**src/rtl/btn_counter_pkg.sv**
```systemverilog
// Shared types and defaults for the button-driven counter stage.
package btn_counter_pkg;

    localparam int DEFAULT_WIDTH           = 4;
    localparam int DEFAULT_DEBOUNCE_CYCLES = 16;

    // Bit positions of each button inside the packed button vectors
    localparam int BTN_UP   = 0;
    localparam int BTN_DOWN = 1;
    localparam int BTN_LOAD = 2;
    localparam int NUM_BTNS = 3;

    typedef enum logic [1:0] {
        IDLE,
        APPLY,
        WAIT_REL
    } state_t;

    typedef enum logic [1:0] {
        CMD_NONE,
        CMD_LOAD,
        CMD_UP,
        CMD_DOWN
    } cmd_t;

    // Load wins over everything; up and down together cancel each other out
    function automatic cmd_t select_cmd(input logic load, input logic up, input logic down);
        cmd_t cmd;
        cmd = CMD_NONE;
        if (load) begin
            cmd = CMD_LOAD;
        end else if (up && !down) begin
            cmd = CMD_UP;
        end else if (down && !up) begin
            cmd = CMD_DOWN;
        end
        return cmd;
    endfunction

endpackage

```
**src/rtl/btn_counter_stage_debounce.sv**
```systemverilog
// Two-flop synchroniser plus stability counter for one raw push-button.
// stb follows the synchronised level only after it has differed for
// DEBOUNCE_CYCLES consecutive cycles; rise pulses on the edge stb goes high.
module btn_debounce
    import btn_counter_pkg::*;
#(
    parameter int DEBOUNCE_CYCLES = DEFAULT_DEBOUNCE_CYCLES
) (
    input  logic clk,
    input  logic reset,
    input  logic btn,
    output logic stb,
    output logic rise
);

    localparam int CW = (DEBOUNCE_CYCLES > 2) ? $clog2(DEBOUNCE_CYCLES) : 1;
    localparam logic [CW-1:0] CNT_LAST = CW'(DEBOUNCE_CYCLES - 1);

    logic          sync1_reg;
    logic          sync2_reg;
    logic [CW-1:0] cnt_reg;
    logic          stb_reg;
    logic          rise_reg;

    // Synchronise, count consecutive differing cycles, accept on the last one
    always_ff @(posedge clk or posedge reset) begin
        if (reset) begin
            sync1_reg <= 1'b0;
            sync2_reg <= 1'b0;
            cnt_reg   <= '0;
            stb_reg   <= 1'b0;
            rise_reg  <= 1'b0;
        end else begin
            sync1_reg <= btn;
            sync2_reg <= sync1_reg;
            rise_reg  <= 1'b0;
            if (sync2_reg != stb_reg) begin
                if (cnt_reg == CNT_LAST) begin
                    stb_reg  <= sync2_reg;
                    cnt_reg  <= '0;
                    rise_reg <= sync2_reg;
                end else begin
                    cnt_reg <= cnt_reg + 1'b1;
                end
            end else begin
                cnt_reg <= '0;
            end
        end
    end

    assign stb  = stb_reg;
    assign rise = rise_reg;

endmodule

```
**src/rtl/btn_counter_stage.sv**
```systemverilog
// Debounces up/down/load buttons and drives a WIDTH-bit counter. Each
// accepted command produces a one-cycle en_out strobe with the new word on
// d_out for a downstream enable-gated register. Further presses are ignored
// until every button has been released.
module btn_counter_stage
    import btn_counter_pkg::*;
#(
    parameter int WIDTH           = DEFAULT_WIDTH,
    parameter int DEBOUNCE_CYCLES = DEFAULT_DEBOUNCE_CYCLES
) (
    input  logic             clk,
    input  logic             reset,
    input  logic             btn_up,
    input  logic             btn_down,
    input  logic             btn_load,
    input  logic [WIDTH-1:0] load_val,
    output logic [WIDTH-1:0] q,
    output logic             en_out,
    output logic [WIDTH-1:0] d_out,
    output logic             overflow,
    output logic             underflow
);

    logic [NUM_BTNS-1:0] btn_raw;
    logic [NUM_BTNS-1:0] stb_vec;
    logic [NUM_BTNS-1:0] rise_vec;

    assign btn_raw[BTN_UP]   = btn_up;
    assign btn_raw[BTN_DOWN] = btn_down;
    assign btn_raw[BTN_LOAD] = btn_load;

    genvar gi;
    generate
        for (gi = 0; gi < NUM_BTNS; gi++) begin : g_db
            btn_debounce #(
                .DEBOUNCE_CYCLES(DEBOUNCE_CYCLES)
            ) u_db (
                .clk  (clk),
                .reset(reset),
                .btn  (btn_raw[gi]),
                .stb  (stb_vec[gi]),
                .rise (rise_vec[gi])
            );
        end
    endgenerate

    state_t           state_reg;
    state_t           state_next;
    cmd_t             cmd_sel;
    logic [WIDTH-1:0] q_reg;
    logic [WIDTH-1:0] q_next;
    logic             en_reg;
    logic             en_next;
    logic             ovf_reg;
    logic             ovf_next;
    logic             udf_reg;
    logic             udf_next;

    // Rise pulses are already registered, so the command decode has no input path
    assign cmd_sel = select_cmd(rise_vec[BTN_LOAD], rise_vec[BTN_UP], rise_vec[BTN_DOWN]);

    // State register
    always_ff @(posedge clk or posedge reset) begin
        if (reset) begin
            state_reg <= IDLE;
        end else begin
            state_reg <= state_next;
        end
    end

    // Next-state logic: one APPLY cycle per command, then lock out until release
    always_comb begin
        state_next = state_reg;
        case (state_reg)
            IDLE:     if (cmd_sel != CMD_NONE) state_next = APPLY;
            APPLY:    state_next = WAIT_REL;
            WAIT_REL: if (stb_vec == '0) state_next = IDLE;
            default:  state_next = IDLE;
        endcase
    end

    // Output logic: compute the word and flags that become visible in APPLY
    always_comb begin
        q_next   = q_reg;
        en_next  = 1'b0;
        ovf_next = 1'b0;
        udf_next = 1'b0;
        if (state_reg == IDLE) begin
            case (cmd_sel)
                CMD_LOAD: begin
                    q_next  = load_val;
                    en_next = 1'b1;
                end
                CMD_UP: begin
                    q_next   = q_reg + 1'b1;
                    ovf_next = &q_reg;
                    en_next  = 1'b1;
                end
                CMD_DOWN: begin
                    q_next   = q_reg - 1'b1;
                    udf_next = ~|q_reg;
                    en_next  = 1'b1;
                end
                default: ;
            endcase
        end
    end

    // Output registers so every port is driven straight from a flop
    always_ff @(posedge clk or posedge reset) begin
        if (reset) begin
            q_reg   <= '0;
            en_reg  <= 1'b0;
            ovf_reg <= 1'b0;
            udf_reg <= 1'b0;
        end else begin
            q_reg   <= q_next;
            en_reg  <= en_next;
            ovf_reg <= ovf_next;
            udf_reg <= udf_next;
        end
    end

    assign q         = q_reg;
    assign d_out     = q_reg;
    assign en_out    = en_reg;
    assign overflow  = ovf_reg;
    assign underflow = udf_reg;

endmodule

```
**config.mk**
```make
export PLATFORM = asap7
export DESIGN_NAME = btn_counter_stage
export DESIGN_NICKNAME = d
export VERILOG_FILES = /design/src/rtl/btn_counter_pkg.sv /design/src/rtl/btn_counter_stage_debounce.sv /design/src/rtl/btn_counter_stage.sv
export SDC_FILE = /design/constraint.sdc
export NUM_CORES = 1
export LEC_CHECK = 0
export BUFFER_PORTS_ARGS = -buffer_cell BUFx4_ASAP7_75t_R
export CAP_MARGIN = 20
export CORE_ASPECT_RATIO = 2
export CORE_MARGIN = 1
export CORE_UTILIZATION = 35
export CORNER = TC
export CTS_CLUSTER_DIAMETER = 5
export DETAILED_ROUTE_END_ITERATION = 10
export GPL_ROUTABILITY_DRIVEN = 0
export PLACE_DENSITY = 0.56
export SLEW_MARGIN = 10
export SYNTH_ARGS = -nofsm -noshare
export SYNTH_HDL_FRONTEND = slang
export SYNTH_HIERARCHICAL = 1
export SYNTH_MINIMUM_KEEP_SIZE = 0
export SYNTH_SLANG_ARGS = --single-unit
```
**constraint.sdc**
```tcl
# times in ps, capacitances in fF
create_clock -name clk -period 275 [get_ports clk]
set_input_delay 0 -clock clk [delete_from_list [all_inputs] [get_ports clk]]
set_output_delay 0 -clock clk [all_outputs]
set_load 1 [all_outputs]
```
==> metrics.txt, run 1 <==
# TYPE chip_impl_metric gauge
chip_impl_metric{name="wl_m4",unit="um"} 26
chip_impl_metric{name="static-leakage-power",unit="nW"} 23.29
chip_impl_metric{name="netlist_area",unit="um2"} 23.12
chip_impl_info{name="route.top_layer_used",value="M5"} 1
chip_impl_metric{name="detail_route.wl_per_cell",unit="um"} 1.119
chip_impl_metric{name="cts-root-to-sink-buffers",unit=""} 2
chip_impl_metric{name="syn-instance-count",unit=""} 148
chip_impl_metric{name="finalWirelength",unit="um"} 339
chip_impl_metric{name="residual_antenna_violating_net_count_after_detailed_routing",unit=""} 0
chip_impl_metric{name="reg2regPathDepth",unit=""} 8
chip_impl_metric{name="p_clk_share",unit="%"} 47.9
chip_impl_metric{name="syn-mean-instance-area",unit="um2"} 0.1562
chip_impl_metric{name="grt_max_degree",unit=""} 12
chip_impl_metric{name="dr.pass1.iters",unit=""} 4
chip_impl_metric{name="cts_buffers",unit=""} 5
chip_impl_metric{name="yosysTopAreaCellShare",unit="%"} 54.10
chip_impl_metric{name="finalWorstSetupSlack",unit="ps"} 10.05
chip_impl_info{name="critPathCapture",value="d_out[2]$_DFFE_PP0P_"} 1
chip_impl_info{name="origin_of_the_worst_setup_path",value="g_db[2].u_db/rise$_DFF_PP0_"} 1
chip_impl_metric{name="overall_die_height",unit="um"} 13.49
chip_impl_info{name="worst_setup_path_end_kind",value="flop"} 1
chip_impl_info{name="synth_most_common_cell",value="DFFASRHQNx1_ASAP7_75t_R"} 1
chip_impl_info{name="run_status",value="finished, final reports clean"} 1
chip_impl_metric{name="power_report.internal_total",unit="W"} 0.0001735
chip_impl_metric{name="fraction_of_layout_cells_with_a_size_suffix_above_1",unit="%"} 36.53
chip_impl_metric{name="first_pass_grt_wire_length",unit="um"} 593
chip_impl_metric{name="cp.required",unit="ps"} 313
chip_impl_info{name="synth_top_cells_by_count",value="DFFASRHQNx1_ASAP7_75t_R, INVx1_ASAP7_75t_R, AOI21x1_ASAP7_75t_R"} 1
chip_impl_metric{name="design.final.nets",unit=""} 228
chip_impl_metric{name="floorplan.initialDensity",unit="%"} 35.96
chip_impl_metric{name="ys_seq_elements",unit=""} 33
chip_impl_metric{name="slew-limit-headroom",unit="%"} 71.87
chip_impl_info{name="grt_setup_unrepaired",value="no"} 1
chip_impl_metric{name="detail_route.drc_violations",unit=""} 0
chip_impl_metric{name="h-tree-depth",unit=""} 2
chip_impl_metric{name="cts_post_setup_buffers_inserted",unit=""} 0
chip_impl_metric{name="critical_path.max_fanout",unit=""} 2
chip_impl_metric{name="wl_m2",unit="um"} 116
chip_impl_metric{name="critPathArrivalTime",unit="ps"} 303
chip_impl_metric{name="detailedPlacementHpwl",unit="um"} 266.2
chip_impl_metric{name="num_io_pins",unit=""} 20
chip_impl_info{name="clk_root_buffer_cell",value="BUFx4_ASAP7_75t_R"} 1
chip_impl_metric{name="synth_warnings",unit=""} 35
chip_impl_metric{name="setup_total_negative_slack",unit="ps"} 0
chip_impl_metric{name="placementRows",unit=""} 42
chip_impl_metric{name="final-hold-violation-count",unit=""} 0
chip_impl_info{name="worst-setup-path-type",value="reg -> reg"} 1
chip_impl_metric{name="seq_area_frac_synth",unit="%"} 54.10
chip_impl_metric{name="final.hold.worst_slack",unit="ps"} 0.5030
chip_impl_metric{name="largest_register_ffs",unit=""} 12
chip_impl_info{name="biggest_area_consumer_among_synthesized_cells",value="DFFASRHQNx1_ASAP7_75t_R"} 1
chip_impl_metric{name="detail_route.iter0.violations",unit=""} 26
chip_impl_metric{name="m3_length",unit="um"} 185
chip_impl_metric{name="global_route.usage.total",unit="%"} 4.359
chip_impl_metric{name="number_of_vias_per_cell",unit=""} 4.759
chip_impl_metric{name="slew_violations",unit=""} 0
chip_impl_metric{name="setup_violations",unit=""} 0
chip_impl_info{name="min-delay-path-class",value="in -> async"} 1
chip_impl_metric{name="power.share.combinational",unit="%"} 10.1
chip_impl_metric{name="power_switching_share",unit="%"} 27.41
chip_impl_metric{name="chipWidth",unit="um"} 7.747
chip_impl_metric{name="placement.setup.worst_slack",unit="ps"} 7.078
chip_impl_metric{name="clock-sinks",unit=""} 33
chip_impl_metric{name="power_switching",unit="W"} 0.00006552
chip_impl_info{name="crit-reg2reg-capture",value="d_out[2]$_DFFE_PP0P_"} 1
chip_impl_metric{name="max-cap-violations",unit=""} 0
chip_impl_metric{name="area_taken_by_multi_input_logic_gates",unit="um2"} 8.777
chip_impl_metric{name="tightestPinTransition",unit="ps"} 90.02
chip_impl_metric{name="num-fill-cells",unit=""} 357
chip_impl_info{name="ys.flop_type",value="DFFASRHQNx1_ASAP7_75t_R"} 1
chip_impl_metric{name="timing.clock.skew",unit="ps"} 3.287
chip_impl_metric{name="vias",unit=""} 1442
chip_impl_metric{name="die_area",unit="um2"} 104.5
chip_impl_metric{name="fmaxAchievable",unit="GHz"} 3.774
chip_impl_info{name="crit-reg2reg-launch",value="g_db[2].u_db/rise$_DFF_PP0_"} 1
chip_impl_metric{name="setup.reg_to_reg.worst_slack",unit="ps"} 10
chip_impl_info{name="startpoint_type",value="flop"} 1
chip_impl_metric{name="worst_skew_pair.late_latency",unit="ps"} 54
chip_impl_metric{name="register_area",unit="um2"} 12.51
chip_impl_metric{name="ir_drop",unit="mV"} 4.429
chip_impl_metric{name="fin_crit_sh",unit="%"} 96.34
chip_impl_metric{name="min_period",unit="ps"} 264.9
chip_impl_metric{name="core_area",unit="um2"} 64.30
chip_impl_metric{name="synth_cell_types",unit=""} 29
chip_impl_metric{name="power.sequential.fraction",unit="%"} 42.0
chip_impl_metric{name="syn_to_final_growth",unit="%"} 34.36
chip_impl_info{name="cts_tree",value="done"} 1
chip_impl_metric{name="path_clk_slew",unit="ps"} 22
chip_impl_metric{name="placed_cell_area",unit="um2"} 28.94
chip_impl_metric{name="insertedDiodeCount",unit=""} 0
chip_impl_metric{name="synth_async_sr_flop_share",unit="%"} 100.0
chip_impl_metric{name="port_buffers",unit=""} 19
chip_impl_metric{name="fin_util",unit="%"} 48.32
chip_impl_metric{name="power_per_cell_area",unit="nW/um2"} 7694
chip_impl_metric{name="grt-ovfl-total",unit=""} 0
chip_impl_metric{name="first_global_vias",unit=""} 1441
chip_impl_info{name="synth_area_leaders",value="DFFASRHQNx1_ASAP7_75t_R, XOR2x2_ASAP7_75t_R, INVx1_ASAP7_75t_R"} 1
chip_impl_metric{name="post-route-cell-area",unit="um2"} 31.07
[power by group through the flow]
stage | clock (W) | sequential [W] | combinational [W]
after detailed placement | 0 | 0.000103 | 0.0000206
after global routing | 0.000121 | 0.000101 | 0.0000256
final | 0.000114 | 0.000101 | 0.0000241
after floorplan | 0 | 0.000103 | 0.0000159
after global placement | 0 | 0.000103 | 0.0000205
after CTS | 0.000117 | 0.000101 | 0.0000242
[how the worst min path moves through the flow]
stage | end | slack [ps] | cells past startpoint
floorplan | g_db[0].u_db/sync1_reg$_DFF_PP0_ | -10 | 0
detailed placement | g_db[1].u_db/sync1_reg$_DFF_PP0_ | 13 | 1
finish | g_db[1].u_db/rise$_DFF_PP0_ | 0.5 | 4
global route | g_db[2].u_db/sync1_reg$_DFF_PP0_ | 1 | 4
CTS | g_db[1].u_db/stb$_DFFE_PP0P_ | 1 | 4
global placement | g_db[0].u_db/sync1_reg$_DFF_PP0_ | 13 | 1
[critical path, cell delays in order (launching register included)]
cell and delay, ps:
DFFASRHQNx1_ASAP7_75t_R 61, INVx2_ASAP7_75t_R 17, INVx6_ASAP7_75t_R 10, AND3x4_ASAP7_75t_R 28, FAx1_ASAP7_75t_R 24, XOR2x2_ASAP7_75t_R 40, AND4x1_ASAP7_75t_R 30, AO221x1_ASAP7_75t_R 20
AO21x1_ASAP7_75t_R 19
[placed cells by master, fill, tap and decap left out, drive strengths merged, types with 3 or more instances in the layout]
cell type,instances
BUF,47
DFFASRHQN,33
TIEHI,33
INV,29
AOI21,9
AND3,9
XOR2,8
OAI21,7
OR3,7
NAND2,6
AND2,6
NOR2,5
AO21,4
OA21,3
[metrics by stage]
| stage | instances | power [W] |
|---|---|---|
| finish | 303 | 0.0002390 |
| global route | 303 | 0.0002477 |
| CTS | 303 | 0.0002416 |
| detailed placement | 280 | 0.0001240 |
| global placement | 280 | 0.0001237 |
| floorplan | 177 | 0.0001187 |
[layout make-up]
cell class | instances | area share [%]
clock buffers | 7 | 2.956
tie cells | 33 | 4.646
clock inverters | 1 | 0.2816
inverters | 28 | 4.270
flip-flops and latches | 33 | 40.26
repair buffers | 40 | 11.45
well taps | 84 | 7.884
multi-input cells | 77 | 28.25
[timing repair]
item                       4_1_cts  5_1_grt
hold buffers                    15        0
hold endpoints to repair        39        0
setup endpoints to repair        0        1
resized for setup                0        2
[per-layer routing]
layer | vias to the layer above | track usage (%)
M7 | - | 0
M6 | 0 | 0
M5 | 0 | 1.447
M4 | 13 | 1.764
M3 | 60 | 9.747
M2 | 798 | 8.122
M1 | 571 | -
[cells by family (layout without fill, tap and decap cells)]
kind of cell,after synthesis,after routing,synth area share [%]
buffers and inverters,34,76,7.629
XOR/XNOR,10,10,6.936
AND/OR/NAND/NOR,38,38,15.51
adder cells (fa/ha/maj),1,1,0.8827
AO/OA/AOI/OAI,28,28,14.19
other,4,33,0.7566
flip-flops,33,33,54.10
No activity file was read; power rests on OpenSTA's default activity.
==> run 2, diff against run 1 <==
--- a/config.mk
+++ b/config.mk
@@ -5,16 +5,19 @@
 export SDC_FILE = /design/constraint.sdc
 export NUM_CORES = 1
 export LEC_CHECK = 0
-export BUFFER_PORTS_ARGS = -buffer_cell BUFx4_ASAP7_75t_R
 export CAP_MARGIN = 20
+export CELL_PAD_IN_SITES_DETAIL_PLACEMENT = 0
+export CELL_PAD_IN_SITES_GLOBAL_PLACEMENT = 1
 export CORE_ASPECT_RATIO = 2
 export CORE_MARGIN = 1
 export CORE_UTILIZATION = 35
 export CORNER = TC
 export CTS_CLUSTER_DIAMETER = 5
 export DETAILED_ROUTE_END_ITERATION = 10
+export DONT_BUFFER_PORTS = 1
 export GPL_ROUTABILITY_DRIVEN = 0
-export PLACE_DENSITY = 0.56
+export PLACE_DENSITY = 0.62
+export REMOVE_ABC_BUFFERS = 1
 export SLEW_MARGIN = 10
 export SYNTH_ARGS = -nofsm -noshare
 export SYNTH_HDL_FRONTEND = slang
==> metrics.txt, run 2 (synthesized netlist as in run 1, its figures left out) <==
# TYPE chip_impl_metric gauge
chip_impl_metric{name="ir_drop",unit="mV"} 4.804
chip_impl_metric{name="core_area",unit="um2"} 64.30
chip_impl_metric{name="first_global_vias",unit=""} 1397
chip_impl_info{name="timing.critical_path.slowest_stage_cell",value="DFFASRHQNx1_ASAP7_75t_R"} 1
chip_impl_metric{name="finalNonFillerCells",unit=""} 300
chip_impl_info{name="crit_top_cell",value="INVx1_ASAP7_75t_R"} 1
chip_impl_info{name="run_status",value="finished, final reports clean"} 1
chip_impl_metric{name="largest_register_ffs",unit=""} 12
chip_impl_metric{name="placed_cell_area",unit="um2"} 27.10
chip_impl_info{name="worst_setup_path_end_kind",value="flop"} 1
chip_impl_metric{name="tightestPinTransition",unit="ps"} 91.08
chip_impl_metric{name="post-route-cell-area",unit="um2"} 30.01
chip_impl_metric{name="timing.clock.skew",unit="ps"} 2.832
chip_impl_metric{name="worst_skew_pair.late_latency",unit="ps"} 54
chip_impl_metric{name="slew_violations",unit=""} 0
chip_impl_info{name="cts_tree",value="done"} 1
chip_impl_metric{name="cts-root-to-sink-buffers",unit=""} 2
chip_impl_metric{name="cts_buffers",unit=""} 5
chip_impl_metric{name="first_pass_grt_wire_length",unit="um"} 612
chip_impl_metric{name="max-cap-violations",unit=""} 0
chip_impl_metric{name="fmaxAchievable",unit="GHz"} 3.778
chip_impl_metric{name="number_of_vias_per_cell",unit=""} 4.717
chip_impl_info{name="most-common-layout-cells",value="DFFASRHQNx1_ASAP7_75t_R, TIEHIx1_ASAP7_75t_R, BUFx2_ASAP7_75t_R, INVx1_ASAP7_75t_R"} 1
chip_impl_metric{name="critical_path.max_fanout",unit=""} 2
chip_impl_metric{name="worstPathBufferInverterCount",unit=""} 2
chip_impl_metric{name="final.hold.worst_slack",unit="ps"} 3.375
chip_impl_info{name="worst-setup-path-type",value="reg -> reg"} 1
chip_impl_metric{name="min_period",unit="ps"} 264.7
chip_impl_metric{name="cts_post_setup_buffers_inserted",unit=""} 0
chip_impl_metric{name="fin_crit_sh",unit="%"} 96.26
chip_impl_metric{name="finalWirelength",unit="um"} 353
chip_impl_metric{name="cts_repair_resize_count",unit=""} 0
chip_impl_metric{name="floorplan.initialDensity",unit="%"} 35.96
chip_impl_metric{name="detailedPlacementHpwl",unit="um"} 266.2
chip_impl_metric{name="die_area",unit="um2"} 104.5
chip_impl_metric{name="critPathArrivalTime",unit="ps"} 302
chip_impl_metric{name="grt-ovfl-total",unit=""} 0
chip_impl_metric{name="vias",unit=""} 1415
chip_impl_metric{name="finalWorstSetupSlack",unit="ps"} 10.28
chip_impl_metric{name="cp.required",unit="ps"} 312
chip_impl_metric{name="residual_antenna_violating_net_count_after_detailed_routing",unit=""} 0
chip_impl_metric{name="overall_die_height",unit="um"} 13.49
chip_impl_metric{name="detail_route.drc_violations",unit=""} 0
chip_impl_metric{name="power_per_cell_area",unit="nW/um2"} 7329
chip_impl_metric{name="grt_max_degree",unit=""} 11
chip_impl_metric{name="global_route.usage.total",unit="%"} 4.705
chip_impl_metric{name="placed_cell_count",unit=""} 264
chip_impl_metric{name="fraction_of_layout_cells_with_a_size_suffix_above_1",unit="%"} 34.72
chip_impl_metric{name="setup_total_negative_slack",unit="ps"} 0
chip_impl_info{name="path_delay_family",value="simple AND/OR/NAND/NOR gates"} 1
chip_impl_metric{name="design.final.nets",unit=""} 226
chip_impl_metric{name="num_io_pins",unit=""} 20
chip_impl_info{name="crit_chain",value="INVx1, INVx1, AND3x2, FAx1, XOR2x2, AND4x1, AO221x1, AO21x1"} 1
chip_impl_metric{name="placement.setup.worst_slack",unit="ps"} 11.75
chip_impl_metric{name="path_clk_slew",unit="ps"} 19
chip_impl_info{name="startpoint_type",value="flop"} 1
chip_impl_metric{name="detail_route.wl_per_cell",unit="um"} 1.177
chip_impl_metric{name="chipWidth",unit="um"} 7.747
chip_impl_metric{name="syn_to_final_growth",unit="%"} 29.76
chip_impl_metric{name="port_buffers",unit=""} 0
chip_impl_metric{name="setup_violations",unit=""} 0
chip_impl_metric{name="h-tree-depth",unit=""} 2
chip_impl_metric{name="placementRows",unit=""} 42
chip_impl_info{name="min-delay-path-class",value="in -> reg"} 1
chip_impl_info{name="grt_setup_unrepaired",value="yes"} 1
chip_impl_metric{name="clock-sinks",unit=""} 33
chip_impl_metric{name="insertedDiodeCount",unit=""} 0
chip_impl_metric{name="final-hold-violation-count",unit=""} 0
chip_impl_metric{name="detail_route.iter0.violations",unit=""} 37
chip_impl_metric{name="dr.pass1.iters",unit=""} 2
chip_impl_info{name="clk_root_buffer_cell",value="BUFx4_ASAP7_75t_R"} 1
chip_impl_metric{name="static-leakage-power",unit="nW"} 20.80
chip_impl_metric{name="max_stage_delay_on_crit_path",unit="ps"} 56
chip_impl_metric{name="slew-limit-headroom",unit="%"} 71.54
run 2: worst paths after layout:
kind,slack [ps],cells past startpoint,end,start
setup / recovery,10,8,d_out[2]$_DFFE_PP0P_,g_db[0].u_db/rise$_DFF_PP0_
hold / removal,3,3,d_out[3]$_DFFE_PP0P_,load_val[3]
setup reg to reg,10,8,d_out[2]$_DFFE_PP0P_,g_db[0].u_db/rise$_DFF_PP0_
hold reg to reg,47,1,g_db[1].u_db/sync2_reg$_DFF_PP0_,g_db[1].u_db/sync1_reg$_DFF_PP0_
max in group asynchronous,235,5,overflow$_DFF_PP0_,reset
min in group asynchronous,11,5,g_db[1].u_db/rise$_DFF_PP0_,reset
run 2: area by class of cell:
| cell class | instances | area, um2 |
|---|---|---|
| clock inverters | 1 | 0.07290 |
| fillers | 352 | 34.29 |
| clock buffers | 6 | 0.7144 |
| repair buffers | 38 | 2.901 |
| multi-input cells | 77 | 8.675 |
| well taps | 84 | 2.449 |
| flip-flops and latches | 33 | 12.51 |
| tie cells | 33 | 1.443 |
| inverters | 28 | 1.239 |
run 2: what timing repair did:
item	CTS	global route
setup endpoints to repair	0	1
endpoints found under the hold margin	39	0
hold buffers	29	0
run 2: per-stage QoR:
step	util, %	total power, W
finish	46.67	0.0002199
global placement	42.15	0.0001202
floorplan	-	0.0001187
CTS	46.67	0.0002225
detailed placement	42.15	0.0001205
global route	46.67	0.0002293
run 2: worst min-delay path: cells and delay by family:
kind | cells | cell delay [ps]
compound gates | 2 | 44
simple gates | 1 | 11
run 2: report_power, final:
group / internal [W] / switching [W]
sequential: 0.0000960 / 0.00000470
clock: 0.0000495 / 0.0000462
combinational: 0.0000120 / 0.0000115
total: 0.000157 / 0.0000624
run 2: layer usage:
metal	track usage, %	vias to the layer above	wire length, um
M1	-	566	-
M2	8.063	804	122
M3	10.50	27	201
M4	1.884	18	15
M5	2.346	0	13
M6	0	0	0
M7	0	-	0
==> run 3, diff against run 2 <==
--- a/config.mk
+++ b/config.mk
@@ -10,13 +10,13 @@
 export CELL_PAD_IN_SITES_GLOBAL_PLACEMENT = 1
 export CORE_ASPECT_RATIO = 2
 export CORE_MARGIN = 1
-export CORE_UTILIZATION = 35
+export CORE_UTILIZATION = 46
 export CORNER = TC
 export CTS_CLUSTER_DIAMETER = 5
 export DETAILED_ROUTE_END_ITERATION = 10
 export DONT_BUFFER_PORTS = 1
 export GPL_ROUTABILITY_DRIVEN = 0
-export PLACE_DENSITY = 0.62
+export PLACE_DENSITY = 0.77
 export REMOVE_ABC_BUFFERS = 1
 export SLEW_MARGIN = 10
 export SYNTH_ARGS = -nofsm -noshare
==> metrics.txt, run 3 (synthesized netlist as in run 1, its figures left out) <==
# TYPE chip_impl_metric gauge
chip_impl_metric{name="fmaxAchievable",unit="GHz"} 3.734
chip_impl_metric{name="path_clk_slew",unit="ps"} 31
chip_impl_metric{name="clock-sinks",unit=""} 33
chip_impl_metric{name="num-fill-cells",unit=""} 287
chip_impl_metric{name="min_path_cells",unit=""} 4
chip_impl_metric{name="placement.setup.worst_slack",unit="ps"} 5.164
chip_impl_metric{name="tightestPinTransition",unit="ps"} 93.00
chip_impl_metric{name="finalWirelength",unit="um"} 380
chip_impl_info{name="worst-setup-path-type",value="reg -> reg"} 1
chip_impl_metric{name="first_pass_grt_wire_length",unit="um"} 648
chip_impl_info{name="crit_top_cell",value="INVx1_ASAP7_75t_R"} 1
chip_impl_metric{name="wl_m2",unit="um"} 112
chip_impl_metric{name="max_stage_delay_on_crit_path",unit="ps"} 59
chip_impl_metric{name="register_area",unit="um2"} 12.51
chip_impl_metric{name="cts_buffers",unit=""} 5
chip_impl_info{name="clk_root_buffer_cell",value="BUFx2_ASAP7_75t_R"} 1
chip_impl_metric{name="port_buffers",unit=""} 0
chip_impl_metric{name="residual_antenna_violating_net_count_after_detailed_routing",unit=""} 0
chip_impl_metric{name="largest_register_ffs",unit=""} 12
chip_impl_info{name="mostFrequentLayoutCell",value="BUFx2_ASAP7_75t_R"} 1
chip_impl_metric{name="fin_util",unit="%"} 61.38
chip_impl_info{name="startpoint_type",value="flop"} 1
chip_impl_info{name="worst_setup_path_end_kind",value="flop"} 1
chip_impl_metric{name="syn_to_final_growth",unit="%"} 28.18
chip_impl_metric{name="slew_violations",unit=""} 0
chip_impl_metric{name="cp.required",unit="ps"} 310
chip_impl_metric{name="setup_total_negative_slack",unit="ps"} 0
chip_impl_metric{name="vias",unit=""} 1476
chip_impl_info{name="cts_tree",value="done"} 1
chip_impl_metric{name="number_of_vias_per_cell",unit=""} 5.090
chip_impl_metric{name="detailedPlacementHpwl",unit="um"} 291.8
chip_impl_info{name="crit_chain",value="INVx1, INVx1, AND3x4, FAx1, XOR2x2, AND4x1, AO221x1, AO21x1"} 1
chip_impl_metric{name="final-hold-violation-count",unit=""} 0
chip_impl_metric{name="area_taken_by_multi_input_logic_gates",unit="um2"} 8.777
chip_impl_metric{name="h-tree-depth",unit=""} 2
chip_impl_metric{name="num_io_pins",unit=""} 20
chip_impl_info{name="timing.critical_path.slowest_stage_cell",value="DFFASRHQNx1_ASAP7_75t_R"} 1
chip_impl_metric{name="worst_skew_pair.late_latency",unit="ps"} 51
chip_impl_metric{name="critPathArrivalTime",unit="ps"} 303
chip_impl_metric{name="reg2regPathDepth",unit=""} 8
chip_impl_metric{name="overall_die_height",unit="um"} 12.03
chip_impl_metric{name="global_route.usage.total",unit="%"} 5.966
chip_impl_metric{name="post-route-cell-area",unit="um2"} 29.64
chip_impl_metric{name="fin_crit_sh",unit="%"} 97.38
chip_impl_metric{name="ir_drop",unit="mV"} 2.595
chip_impl_metric{name="slew-limit-headroom",unit="%"} 70.94
chip_impl_metric{name="core_area",unit="um2"} 48.29
chip_impl_metric{name="final.hold.worst_slack",unit="ps"} 6.834
chip_impl_metric{name="die_area",unit="um2"} 84.34
chip_impl_metric{name="static-leakage-power",unit="nW"} 20.71
chip_impl_metric{name="first_global_vias",unit=""} 1519
chip_impl_metric{name="grt_max_degree",unit=""} 10
chip_impl_metric{name="m3_length",unit="um"} 235
chip_impl_metric{name="fraction_of_layout_cells_with_a_size_suffix_above_1",unit="%"} 35.32
chip_impl_metric{name="power_per_cell_area",unit="nW/um2"} 6682
chip_impl_info{name="run_status",value="finished, final reports clean"} 1
chip_impl_metric{name="min_period",unit="ps"} 267.8
chip_impl_metric{name="floorplan.initialDensity",unit="%"} 47.89
chip_impl_metric{name="placementRows",unit=""} 36
chip_impl_metric{name="dr.pass1.iters",unit=""} 2
chip_impl_metric{name="wl_m4",unit="um"} 19
chip_impl_metric{name="grt-ovfl-total",unit=""} 0
chip_impl_metric{name="timing.clock.skew",unit="ps"} 4.818
chip_impl_metric{name="finalWorstSetupSlack",unit="ps"} 7.207
chip_impl_info{name="most-common-layout-cells",value="BUFx2_ASAP7_75t_R, DFFASRHQNx1_ASAP7_75t_R, TIEHIx1_ASAP7_75t_R, INVx1_ASAP7_75t_R, BUFx3_ASAP7_75t_R"} 1
chip_impl_metric{name="insertedDiodeCount",unit=""} 0
chip_impl_metric{name="detail_route.drc_violations",unit=""} 0
chip_impl_metric{name="detail_route.iter0.violations",unit=""} 22
chip_impl_metric{name="placed_cell_area",unit="um2"} 26.75
chip_impl_metric{name="setup.reg_to_reg.worst_slack",unit="ps"} 7
chip_impl_metric{name="design.final.nets",unit=""} 227
chip_impl_metric{name="detail_route.wl_per_cell",unit="um"} 1.310
chip_impl_metric{name="chipWidth",unit="um"} 7.013
chip_impl_info{name="min-delay-path-class",value="in -> reg"} 1
chip_impl_metric{name="cts-root-to-sink-buffers",unit=""} 2
chip_impl_metric{name="max-cap-violations",unit=""} 0
chip_impl_info{name="grt_setup_unrepaired",value="no"} 1
chip_impl_metric{name="critical_path.max_fanout",unit=""} 2
chip_impl_metric{name="setup_violations",unit=""} 0
run 3: changes by cell type in the layout (fill, tap and decap cells not counted):
cell	delta
AND3x2_ASAP7_75t_R	-1
AND3x4_ASAP7_75t_R	+1
BUFx10_ASAP7_75t_R	-1
BUFx2_ASAP7_75t_R	+8
BUFx3_ASAP7_75t_R	+1
BUFx4_ASAP7_75t_R	-5
INVx3_ASAP7_75t_R	-1
run 3: what timing repair did:
| action | CTS | global route |
|---|---|---|
| setup buffers | 0 | 1 |
| hold endpoints to repair | 39 | 0 |
| endpoints found under the setup margin | 0 | 1 |
| hold buffers | 29 | 0 |
| gates resized for setup | 0 | 1 |
run 3: path summary, 6_finish.rpt:
| kind | to | start |
|---|---|---|
| max | d_out[2]$_DFFE_PP0P_ | g_db[0].u_db/rise$_DFF_PP0_ |
| min | d_out[2]$_DFFE_PP0P_ | load_val[2] |
| max reg2reg | d_out[2]$_DFFE_PP0P_ | g_db[0].u_db/rise$_DFF_PP0_ |
| min reg2reg | g_db[0].u_db/sync2_reg$_DFF_PP0_ | g_db[0].u_db/sync1_reg$_DFF_PP0_ |
| max in group asynchronous | state_reg[1]$_DFFE_PP0P_ | reset |
| min in group asynchronous | g_db[0].u_db/cnt_reg[0]$_DFF_PP0_ | reset |
run 3: final cells by class:
type | count | area share [%]
Timing Repair Buffer | 39 | 10.08
Sequential cell | 33 | 42.20
Tap cell | 72 | 7.083
Tie cell | 33 | 4.870
Clock buffer | 8 | 1.968
Inverter | 28 | 4.181
Multi-Input combinational cell | 77 | 29.61
run 3: report_power, final:
group          internal (W)  total [W]  switching (W)
logic             0.0000120  0.0000237      0.0000117
clock network     0.0000291  0.0000740      0.0000449
registers         0.0000956   0.000100     0.00000477
run 3: per-layer routing:
metal / global-route usage [%] / share of wire, % / vias to the layer above
M2: 9.909 / 29 / 823
M7: 0 / 0 / -
M1: - / - / 569
M5: 2.229 / 3.7 / 0
M4: 1.769 / 5.0 / 20
M3: 14.60 / 62 / 64
M6: 0 / 0 / 0
run 3: per-stage QoR:
stage | cells | power [W]
2_1_floorplan | 171 | 0.0001187
3_3_place_gp | 252 | 0.0001199
3_5_place_dp | 252 | 0.0001205
4_1_cts | 289 | 0.0001983
5_1_grt | 290 | 0.0002046
6_report | 290 | 0.0001981
run 3: worst max-delay path: cells and delay by family (launching register included):
family,cells,cell delay (ps)
and+or+nand+nor,2,62
DFF,1,59
AOI/OAI and AO/OA,2,41
xor gates and xnor gates,1,40
buffers and inverters,2,28
adders and majority gates,1,23
